==> config.mk <==
export PLATFORM = asap7
export DESIGN_NAME = audio_mixer_seq
export DESIGN_NICKNAME = d
export VERILOG_FILES = /design/src/rtl/audio_mixer_seq.sv
export SDC_FILE = /design/constraint.sdc
export NUM_CORES = 1
export LEC_CHECK = 0
export ABC_AREA = 1
export BUFFER_PORTS_ARGS = -buffer_cell BUFx2_ASAP7_75t_R
export CAP_MARGIN = 10
export CORE_AREA = 0.5 0.5 18 18.2
export CORNER = TC
export DETAILED_ROUTE_END_ITERATION = 10
export DIE_AREA = 0 0 18.5 18.7
export GPL_TIMING_DRIVEN = 0
export PLACE_DENSITY = 0.78
export SYNTH_ARGS = -nofsm -noshare
export SYNTH_HDL_FRONTEND = slang
export SYNTH_SLANG_ARGS = --single-unit
==> constraint.sdc <==
# times in ps, capacitances in fF
create_clock -name clk -period 1120 [get_ports clk]
set_input_delay 224 -clock clk [delete_from_list [all_inputs] [get_ports clk]]
set_output_delay 224 -clock clk [all_outputs]
set_load 5 [all_outputs]
==> src/rtl/audio_mixer_seq.sv <==
// Time-multiplexed stereo mixer: one multiply-accumulate slot per clock, NCH channels
// with per-channel volume/pan, saturated OW-bit outputs, CPU index/data register port.
//
// state | meaning
// ------+---------------------------------------------------------------
// IDLE  | waiting for tick; accumulators hold the last frame's sums
// ACCUM | one channel per cycle is scaled and added to accL/accR
// DONE  | outputs hold the new frame, sample_stb high; tick here starts the next frame
module audio_mixer_seq #(
    parameter int             NCH         = 10,
    parameter int             IW          = 8,
    parameter int             OW          = 12,
    parameter int             HEADROOM    = 2,
    parameter logic [NCH-1:0] SIGNED_MASK = '0,
    parameter logic [7:0]     IDX_PORT    = 8'hF6,
    parameter logic [7:0]     DATA_PORT   = 8'hF7
) (
    input  logic                   clk,
    input  logic                   mrst_n,
    input  logic [7:0]             a,
    input  logic                   iorq_n,
    input  logic                   rd_n,
    input  logic                   wr_n,
    input  logic [7:0]             din,
    output logic [7:0]             dout,
    output logic                   oe,
    input  logic [NCH*IW-1:0]      ch_in,
    input  logic                   tick,
    output logic signed [OW-1:0]   out_left,
    output logic signed [OW-1:0]   out_right,
    output logic                   sample_stb,
    output logic                   busy
);

    localparam int CW = $clog2(NCH);
    localparam int PW = IW + 6;
    localparam int AW = PW + $clog2(NCH);
    localparam int SH = IW + 4 - OW + HEADROOM;
    localparam int SW = ((AW > OW) ? AW : OW) + 1;

    localparam logic signed [SW-1:0] SAT_MAX = {{(SW-OW+1){1'b0}}, {(OW-1){1'b1}}};
    localparam logic signed [SW-1:0] SAT_MIN = {{(SW-OW+1){1'b1}}, {(OW-1){1'b0}}};

    typedef enum logic [1:0] {
        IDLE  = 2'd0,
        ACCUM = 2'd1,
        DONE  = 2'd2
    } state_t;

    state_t                state, state_nxt;
    logic [CW-1:0]         ch;
    logic signed [AW-1:0]  acc_l, acc_r;
    logic signed [AW-1:0]  acc_l_nxt, acc_r_nxt;
    logic [7:0]            idx;
    logic [5:0]            cfg [NCH];
    logic                  overrun, clip_l, clip_r;

    logic                  wr_cyc, rd_cyc, idx_wr, data_wr;
    logic                  idx_is_ch, idx_is_status, status_clr;
    logic [CW-1:0]         idx_ch;
    logic [7:0]            rd_data;
    logic                  unused_din;

    logic [IW-1:0]         raw;
    logic [5:0]            cur_cfg;
    logic signed [IW:0]    s;
    logic [4:0]            g;
    logic signed [PW-1:0]  s_w, g_w, p;
    logic signed [AW-1:0]  p_ext;
    logic [OW:0]           sat_l, sat_r;
    logic                  last_slot, tick_take;

    // Returns {clip, value}: floor shift, then clamp to the signed OW-bit range.
    function automatic logic [OW:0] saturate(input logic signed [AW-1:0] v);
        logic signed [AW-1:0] sh;
        logic signed [SW-1:0] w;
        sh = v >>> SH;
        w  = {{(SW-AW){sh[AW-1]}}, sh};
        if (w > SAT_MAX)
            saturate = {1'b1, SAT_MAX[OW-1:0]};
        else if (w < SAT_MIN)
            saturate = {1'b1, SAT_MIN[OW-1:0]};
        else
            saturate = {1'b0, w[OW-1:0]};
    endfunction

    assign wr_cyc        = !iorq_n && !wr_n;
    assign rd_cyc        = !iorq_n && !rd_n;
    assign idx_wr        = wr_cyc && (a == IDX_PORT);
    assign data_wr       = wr_cyc && (a == DATA_PORT);
    assign idx_is_ch     = 32'(idx) < NCH;
    assign idx_is_status = idx == 8'hFF;
    assign idx_ch        = idx[CW-1:0];
    assign status_clr    = data_wr && idx_is_status;
    assign unused_din    = ^din[5:4];

    always_comb begin
        rd_data = 8'h00;
        if (idx_is_ch)
            rd_data = {cfg[idx_ch][5:4], 2'b00, cfg[idx_ch][3:0]};
        else if (idx_is_status)
            rd_data = {5'b00000, clip_r, clip_l, overrun};
    end

    always_comb begin
        oe   = rd_cyc && ((a == IDX_PORT) || (a == DATA_PORT));
        dout = 8'h00;
        if (oe)
            dout = (a == IDX_PORT) ? idx : rd_data;
    end

    // Unsigned channels are excess-2^(IW-1): flipping the MSB recentres them on zero.
    always_comb begin
        raw     = ch_in[ch*IW +: IW];
        cur_cfg = cfg[ch];
        if (SIGNED_MASK[ch])
            s = {raw[IW-1], raw};
        else
            s = {~raw[IW-1], ~raw[IW-1], raw[IW-2:0]};
        g         = {1'b0, cur_cfg[3:0]} + 5'd1;
        s_w       = {{(PW-IW-1){s[IW]}}, s};
        g_w       = {{(PW-5){1'b0}}, g};
        p         = s_w * g_w;
        p_ext     = {{(AW-PW){p[PW-1]}}, p};
        acc_l_nxt = acc_l + (cur_cfg[5] ? p_ext : '0);
        acc_r_nxt = acc_r + (cur_cfg[4] ? p_ext : '0);
        sat_l     = saturate(acc_l_nxt);
        sat_r     = saturate(acc_r_nxt);
    end

    assign last_slot = (state == ACCUM) && (ch == CW'(NCH - 1));
    assign tick_take = tick && ((state == IDLE) || (state == DONE));

    always_comb begin
        state_nxt  = state;
        busy       = 1'b0;
        sample_stb = 1'b0;
        case (state)
            IDLE: begin
                if (tick)
                    state_nxt = ACCUM;
            end
            ACCUM: begin
                busy = 1'b1;
                if (ch == CW'(NCH - 1))
                    state_nxt = DONE;
            end
            DONE: begin
                sample_stb = 1'b1;
                state_nxt  = tick ? ACCUM : IDLE;
            end
            default: state_nxt = IDLE;
        endcase
    end

    always_ff @(posedge clk or negedge mrst_n) begin
        if (!mrst_n)
            state <= IDLE;
        else
            state <= state_nxt;
    end

    always_ff @(posedge clk or negedge mrst_n) begin
        if (!mrst_n) begin
            idx <= 8'h00;
            for (int k = 0; k < NCH; k++)
                cfg[k] <= 6'b11_1111;
        end else begin
            if (idx_wr)
                idx <= din;
            if (data_wr && idx_is_ch)
                cfg[idx_ch] <= {din[7:6], din[3:0]};
        end
    end

    // Outputs load on the final slot so they are already valid while sample_stb is high.
    always_ff @(posedge clk or negedge mrst_n) begin
        if (!mrst_n) begin
            ch        <= '0;
            acc_l     <= '0;
            acc_r     <= '0;
            out_left  <= '0;
            out_right <= '0;
            overrun   <= 1'b0;
            clip_l    <= 1'b0;
            clip_r    <= 1'b0;
        end else begin
            if (tick_take) begin
                ch    <= '0;
                acc_l <= '0;
                acc_r <= '0;
            end else if (state == ACCUM) begin
                acc_l <= acc_l_nxt;
                acc_r <= acc_r_nxt;
                if (!last_slot)
                    ch <= ch + CW'(1);
            end
            if (last_slot) begin
                out_left  <= sat_l[OW-1:0];
                out_right <= sat_r[OW-1:0];
            end
            overrun <= (overrun && !status_clr) || (tick && (state == ACCUM));
            clip_l  <= (clip_l && !status_clr) || (last_slot && sat_l[OW]);
            clip_r  <= (clip_r && !status_clr) || (last_slot && sat_r[OW]);
        end
    end

endmodule
## Yosys cells after proc, flatten, opt, wreduce, memory -nomap -nowiden

Memory sizes are Yosys's and may differ from the RTL's.
Cells that the tools add are included.

| cells by class | value |
|---|---|
| muxes and demuxes | 34 |
| equal/unequal tests | 9 |
| add/subtract/negate cells | 4 |
| reduce and logical (&&, ||, !) cells | 29 |
| bitwise operators | 3 |
| $mul | 1 |
| $lt $le $gt $ge | 9 |
| shift-type cells | 1 |

Operators with widths:

| operator | count |
|---|---|
| $mux 18 | 6 |
| $shiftx 80x8->8 | 1 |
| $bwmux 60 | 1 |
| $mux 13 | 4 |
| $bmux 6 s4 | 2 |
| $add 18x18->18 | 2 |
| $gt 16x12->1 const B | 2 |
| $lt 16x12->1 const B | 2 |
| $mux 6 | 5 |
| $demux 6 s4 | 1 |
| $eq 8x8->1 const B | 3 |
| $mux 8 | 3 |
| $logic_and 1x1->1 | 16 |
| $mul 9x6->14 | 1 |
| $mux 4 | 3 |
| $ge 5x5->1 const B | 2 |
| $not 4->5 | 2 |
| $mux 9 | 1 |
| $lt 8x4->1 const B | 1 |
| $pmux 2 s3 | 1 |
| $add 4x1->5 const B | 1 |
| $logic_or 1x1->1 | 5 |
| $lt 4x5->1 const B | 1 |
| $lt 5x1->1 const B | 1 |
| 14 further kinds | 23 |

| word-level totals | value |
|---|---|
| input bits | 102 |
| output and inout bits | 35 |
| bits in registers | 137 |
| memories | 1 |
| bits in read-only memories | 16 |

Memories:

| memory | words | width | read ports | clocked after Yosys merged registers in | wr ports | line | RTL |
|---|---|---|---|---|---|---|---|
| (name not given) | 16 | 1 | 1 | 0 | 0 | 116 | `if (SIGNED_MASK[ch])` |

## Logic depth before layout (Yosys ltp)

| logic depth | value |
|---|---|
| depth in word-level cells | 13 |
| depth in mapped cells | 39 |

## Worst setup path before layout

Ideal clock, no wire load.

| path | value |
|---|---|
| path kind | input port to flip-flop |
| start point | input port ch_in[11] |
| end point | register out_right[10] |
| arrival time | 1042.4 ps |
| stages | 33 |
| path slack | 52.8 ps |
| required time | 1095.2 ps |
| library setup time | 24.8 ps |
| path through | OA21x2 -> OAI21x1 -> AND2x2 -> INVx1 -> AO21x1 -> INVx1 -> NOR2x1 -> FAx1 -> XOR2x2 -> FAx1 -> NOR2x1 -> INVx1 -> AND2x2 -> INVx1 -> OA211x2 -> AOI21x1 -> AND3x1 -> AOI211x1 -> XOR2x2 -> NOR3x1 -> INVx1 -> AND2x2 -> INVx1 -> NOR3x1 -> NAND3x1 -> OAI21x1 -> AOI21x1 -> XOR2x2 -> NOR2x1 -> AOI21x1 -> NOR2x1 -> BUFx6f -> AOI21x1 |

| between the ends | value |
|---|---|
| word-level cells in the longest chain between the ends | 8 |
| elaborated cells on any way between the ends | 9 |

RTL lines:

| item | line | RTL |
|---|---|---|
| start: declaration | 27 | `input logic [NCH*IW-1:0] ch_in,` |
| $shiftx 80x8->8 (*) | 114 | `raw = ch_in[ch*IW +: IW];` |
| $mux 9 (*) | 116 |  |
| $mul 9x6->14 (*) | 123 | `p = s_w * g_w;` |
| $mux 18 (*) | 126 | `acc_r_nxt = acc_r + (cur_cfg[4] ? p_ext : '0);` |
| $add 18x18->18 (*) | 126 |  |
| $lt 16x12->1 | 81 | `else if (w < SAT_MIN)` |
| $mux 13 | 81 |  |
| $mux 13 (*) | 79 | `if (w > SAT_MAX)` |
| end signal: assignment | 200 | `out_right <= sat_r[OW-1:0];` |
| end: declaration | 30 | `output logic signed [OW-1:0] out_right,` |

Mark *: on every way between the ends. The rest lies on a longest branch, timed or not.
A chain may end at the register's enable or synchronous reset.

## Final worst setup path

| path | value |
|---|---|
| start point | register ch[0] |
| end point | register out_right[6] |

| between the ends | value |
|---|---|
| word-level cells in the longest chain between the ends | 11 |
| elaborated cells on any way between the ends | 19 |

RTL lines:

| item | line | RTL |
|---|---|---|
| start: declaration | 51 | `logic [CW-1:0] ch;` |
| start signal: assignment | 196 | `ch <= ch + CW'(1);` |
| $not 4->5 (not written as such) | 115 | `cur_cfg = cfg[ch];` |
| $bmux 6 s4 | 115 |  |
| $mux 6 (not written as such) (2 in series) | 115 |  |
| $add 4x1->5 | 120 | `g = {1'b0, cur_cfg[3:0]} + 5'd1;` |
| $mul 9x6->14 | 123 |  |
| $mux 18 | 126 |  |
| $add 18x18->18 | 126 |  |
| $lt 16x12->1 | 81 |  |
| $mux 13 | 81 |  |
| $mux 13 | 79 |  |

Several ways; a longest one is shown, not always the timed one. The select of a mux whose other input is x is not followed.

==> summary.md <==
| Metric | Value |
|---|---|
| Sequential share of the synthesized area | `30.4%` |
| Max Fclk | `approximately 930 MHz` |
| WL per Instance | `roughly 2.1 µm` |
| DP Worst Slack | `-44.2 ps` |
| Fill count | `about 1.6k` |
| Clock transition at path regs | `16 ps` |
| Post-route ant nets | `0` |
| Relative slew margins | `62.6%` |
| Tcrit/Tclk final | `between 90 and 100%` |
| Routability congestion estimate | `0.570` |
| Post-synthesis simple-gate area fraction | `21.4%` |
| Post-route minimum period | `1072 ps` |
| Synthesis-to-layout area growth | `16.0%` |
| M2 WL | `about 1200 µm` |
| Syn. warnings | `1` |
| DP HPWL | `3060 µm` |
| Number of setup violations in the final report | `0` |
| Total congestion overflow | `0` |
| Post-synth ARST share | `100%` |
| DRC | `0` |
| Die height | `between 15 and 20 µm` |
| Fin Clk Skew | `7.00 ps` |
| Iteration-0 DRC Markers | `257` |
| WP data arrival | `roughly 1100 ps` |
| Crit Path Max Fanout | `10` |
| Post-Syn Instances | `1385` |
| Synth top area cells | `DFFASRHQNx1 30%, NOR2x1 8.4%, AO21x1 6.3%` |
| Core box area | `306 µm²` |
| Gr usage total | `13.8%` |
| RSZ-0062 raised after global routing | `no` |
| # port buffers | `136` |
| Antenna cells | `0` |
| Top cell type by total area after synthesis | `DFFASRHQNx1` |
| First-pass GRT wire length | `6020 µm` |
| H-tree depth | `4` |
| Type of the worst min-delay path | `flip-flop to flip-flop` |
| Via count | `around 13k` |
| Largest stage delay, worst path | `73 ps` |
| Status | `completed` |
| Vias/cell | `7.17` |
| Share of layout cells above drive strength 1 | `around 28%` |
| Main combinational cell family by area after synthesis | `compound AO/OA/AOI/OAI gates` |
| CTS tree | `done` |
| CTS max path bufs | `2` |
| Area share of fa/ha/maj cells after synthesis | `2.81%` |
| M4 Use GR | `2.27%` |
| Initial core utilization | `55.9%` |
| Startpoint class of the critical path | `flip-flop` |
| Synth Flop Type | `DFFASRHQNx1` |
| Worst setup EP type | `flip-flop` |
| Row count | `65` |
| Vias in the first global route | `roughly 12k` |
| Top-area cell type share of the netlist area | `30.4%` |
| M3 Track Usage GR | `31.5%` |
| Final setup margin | `48.1 ps` |
| Slowest CP cell | `DFFASRHQNx1` |
| IO Pins | `137` |
| GR Util M2 | `between 20 and 30%` |
| M4 wire len | `389 µm` |
| Clock net sink count | `137` |
| Final slew viol count | `0` |
| Mapped Avg Cell Area | `about 0.12 µm²` |
| Measured slew at the worst slew-check pin | `120 ps` |
| Area share of xor/xnor cells in the synthesized design | `~6.6%` |
| DIE AREA | `346 µm²` |
| Req. time, crit path | `1185 ps` |
| Gr busiest metal | `M3` |
| Compound-Gate Fraction of Synth Area | `29.2%` |
| Final nets | `1816` |
| Routed wl M3 | `2120 µm` |
| Clock Latency Late Sink | `87 ps` |
| Root buffer cell | `BUFx4` |
| Largest net degree at the start of global routing | `53` |
| Delay-heaviest family, CP | `simple AND/OR/NAND/NOR gates` |
| Post-Syn Area | `171 µm²` |
| Buf+Inv Stages, Crit Path | `11` |
| Hold path depth | `1` |
| CTS buffer count | `17` |
| Max cap viols | `0` |
| Die width | `18.5 µm` |
| Critical path depth in cells | `37` |
| Reg2Reg Depth | `37` |
| Count of cell types in the netlist | `42` |
| Crit path kind | `flip-flop to flip-flop` |
| DR pass1 iterations | `4` |
| Synth Register Bits | `137` |
| Final wirelength | `3820 µm` |
| Hold Fails Final Rpt | `0` |
==> Yosys cell counts (8+ instances only) <==
master and instances:
AND2x2 74, OR3x1 17, NOR3x1 8, NOR2x1 165, AO21x1 123, AND3x1 18, INVx1 236, AOI21x1 88
AO221x1 27, OAI21x1 75, NAND2x1 75, AO22x1 16, FAx1 21, XNOR2x2 16, NAND3x1 17, XOR2x2 54
BUFx2 60, DFFASRHQNx1 137, OA21x2 52, AO32x1 42
==> worst paths after layout <==
kind	start	to	slack, ps
min in group asynchronous	mrst_n	acc_l[16]$_DFFE_PN0P_	140
max in group asynchronous	mrst_n	cfg[54]$_DFFE_PN1P_	785
max	ch[0]$_DFFE_PN0P_	out_right[6]$_DFFE_PN0P_	48
min	acc_r[16]$_DFFE_PN0P_	acc_r[16]$_DFFE_PN0P_	66
min reg2reg	acc_r[16]$_DFFE_PN0P_	acc_r[16]$_DFFE_PN0P_	66
max reg2reg	ch[0]$_DFFE_PN0P_	out_right[6]$_DFFE_PN0P_	48
==> cell type report <==
cell class / instances / area (µm²) / share of cell area, %
timing repair buffer: 154 / 12.2 / 6.17
clock inverter: 7 / 0.656 / 0.331
buffer: 70 / 5.73 / 2.89
clock buffer: 24 / 4.61 / 2.32
multi-input combinational: 933 / 103 / 51.8
inverter: 243 / 10.8 / 5.44
sequential: 137 / 51.9 / 26.2
tap: 130 / 3.79 / 1.91
tie: 137 / 5.99 / 3.02
==> flip-flops by register name (all words and copies together), names as in the netlist <==
signal and cells:
acc_l 18, acc_r 18, cfg 60, ch 4, clip_l 1, clip_r 1
idx 8, out_left 12, out_right 12, overrun 1, state 2
==> metrics by stage <==
stage	hold WS (ps)	util, %	cell area, µm²	TNS (ps)	std cells
3_3_place_gp	65.0	62.3	191	-677	1787
6_report	65.6	64.8	198	0	1835
5_1_grt	66.6	64.8	198	0	1835
2_1_floorplan	59.4	-	177	0	1521
4_1_cts	65.0	64.4	197	0	1823
3_5_place_dp	65.1	62.6	192	-858	1789
==> cell usage in the layout, fill, tap and decap left out, types with 6 or more instances in the layout <==
| master | instances |
|---|---|
| BUFx10 | 20 |
| AO221x1 | 27 |
| AOI21x1 | 88 |
| INVx1 | 235 |
| BUFx6f | 6 |
| DFFASRHQNx1 | 137 |
| NAND3x1 | 17 |
| BUFx3 | 26 |
| OR3x1 | 17 |
| FAx1 | 21 |
| NAND2x1 | 74 |
| NOR2x1 | 164 |
| TIEHIx1 | 137 |
| NOR3x1 | 8 |
| OAI21x1 | 75 |
| OA21x2 | 52 |
| XOR2x2 | 54 |
| OA211x2 | 6 |
| XNOR2x2 | 16 |
| BUFx2 | 189 |
| AO22x1 | 16 |
| AOI22x1 | 7 |
| AO21x1 | 123 |
| AND3x1 | 18 |
| AO32x1 | 42 |
| AND2x2 | 74 |
==> per-layer routing <==
metal	part of all wire (%)	up-vias
M1	-	4996
M2	32	7121
M3	55	905
M4	10	142
M5	2.8	2
M6	0	0
M7	0	-
==> worst reg2reg max path, delay by kind of cell, from the launching register on <==
kind            cells  stage delay (ps)
fa+ha+maj           2              104
xor+xnor            3              123
buf+inv            11              259
flops               1               73
compound gates     10              221
simple gates       11              270
==> timing repair <==
item | in CTS | in global routing
pin swaps | 2 | 5
hold buffers | 0 | 0
resized for setup | 1 | 8
hold endpoints to repair | 0 | 0
cloned | 0 | 0
setup buffers | 4 | 12
endpoints found under the setup margin | 24 | 24
==> cell families (layout without fill, tap and decap cells) <==
logic type,Yosys count,after routing
AOI/OAI and AO/OA,448,448
buffers and inverters,314,498
xor gates and xnor gates,70,70
DFF,137,137
other,1,137
and+or+nand+nor,390,390
adders and majority gates,25,25
Power is left out: the tool's default activity adds up to more than one toggle a clock period on the data nets, which glitch-free logic cannot reach.
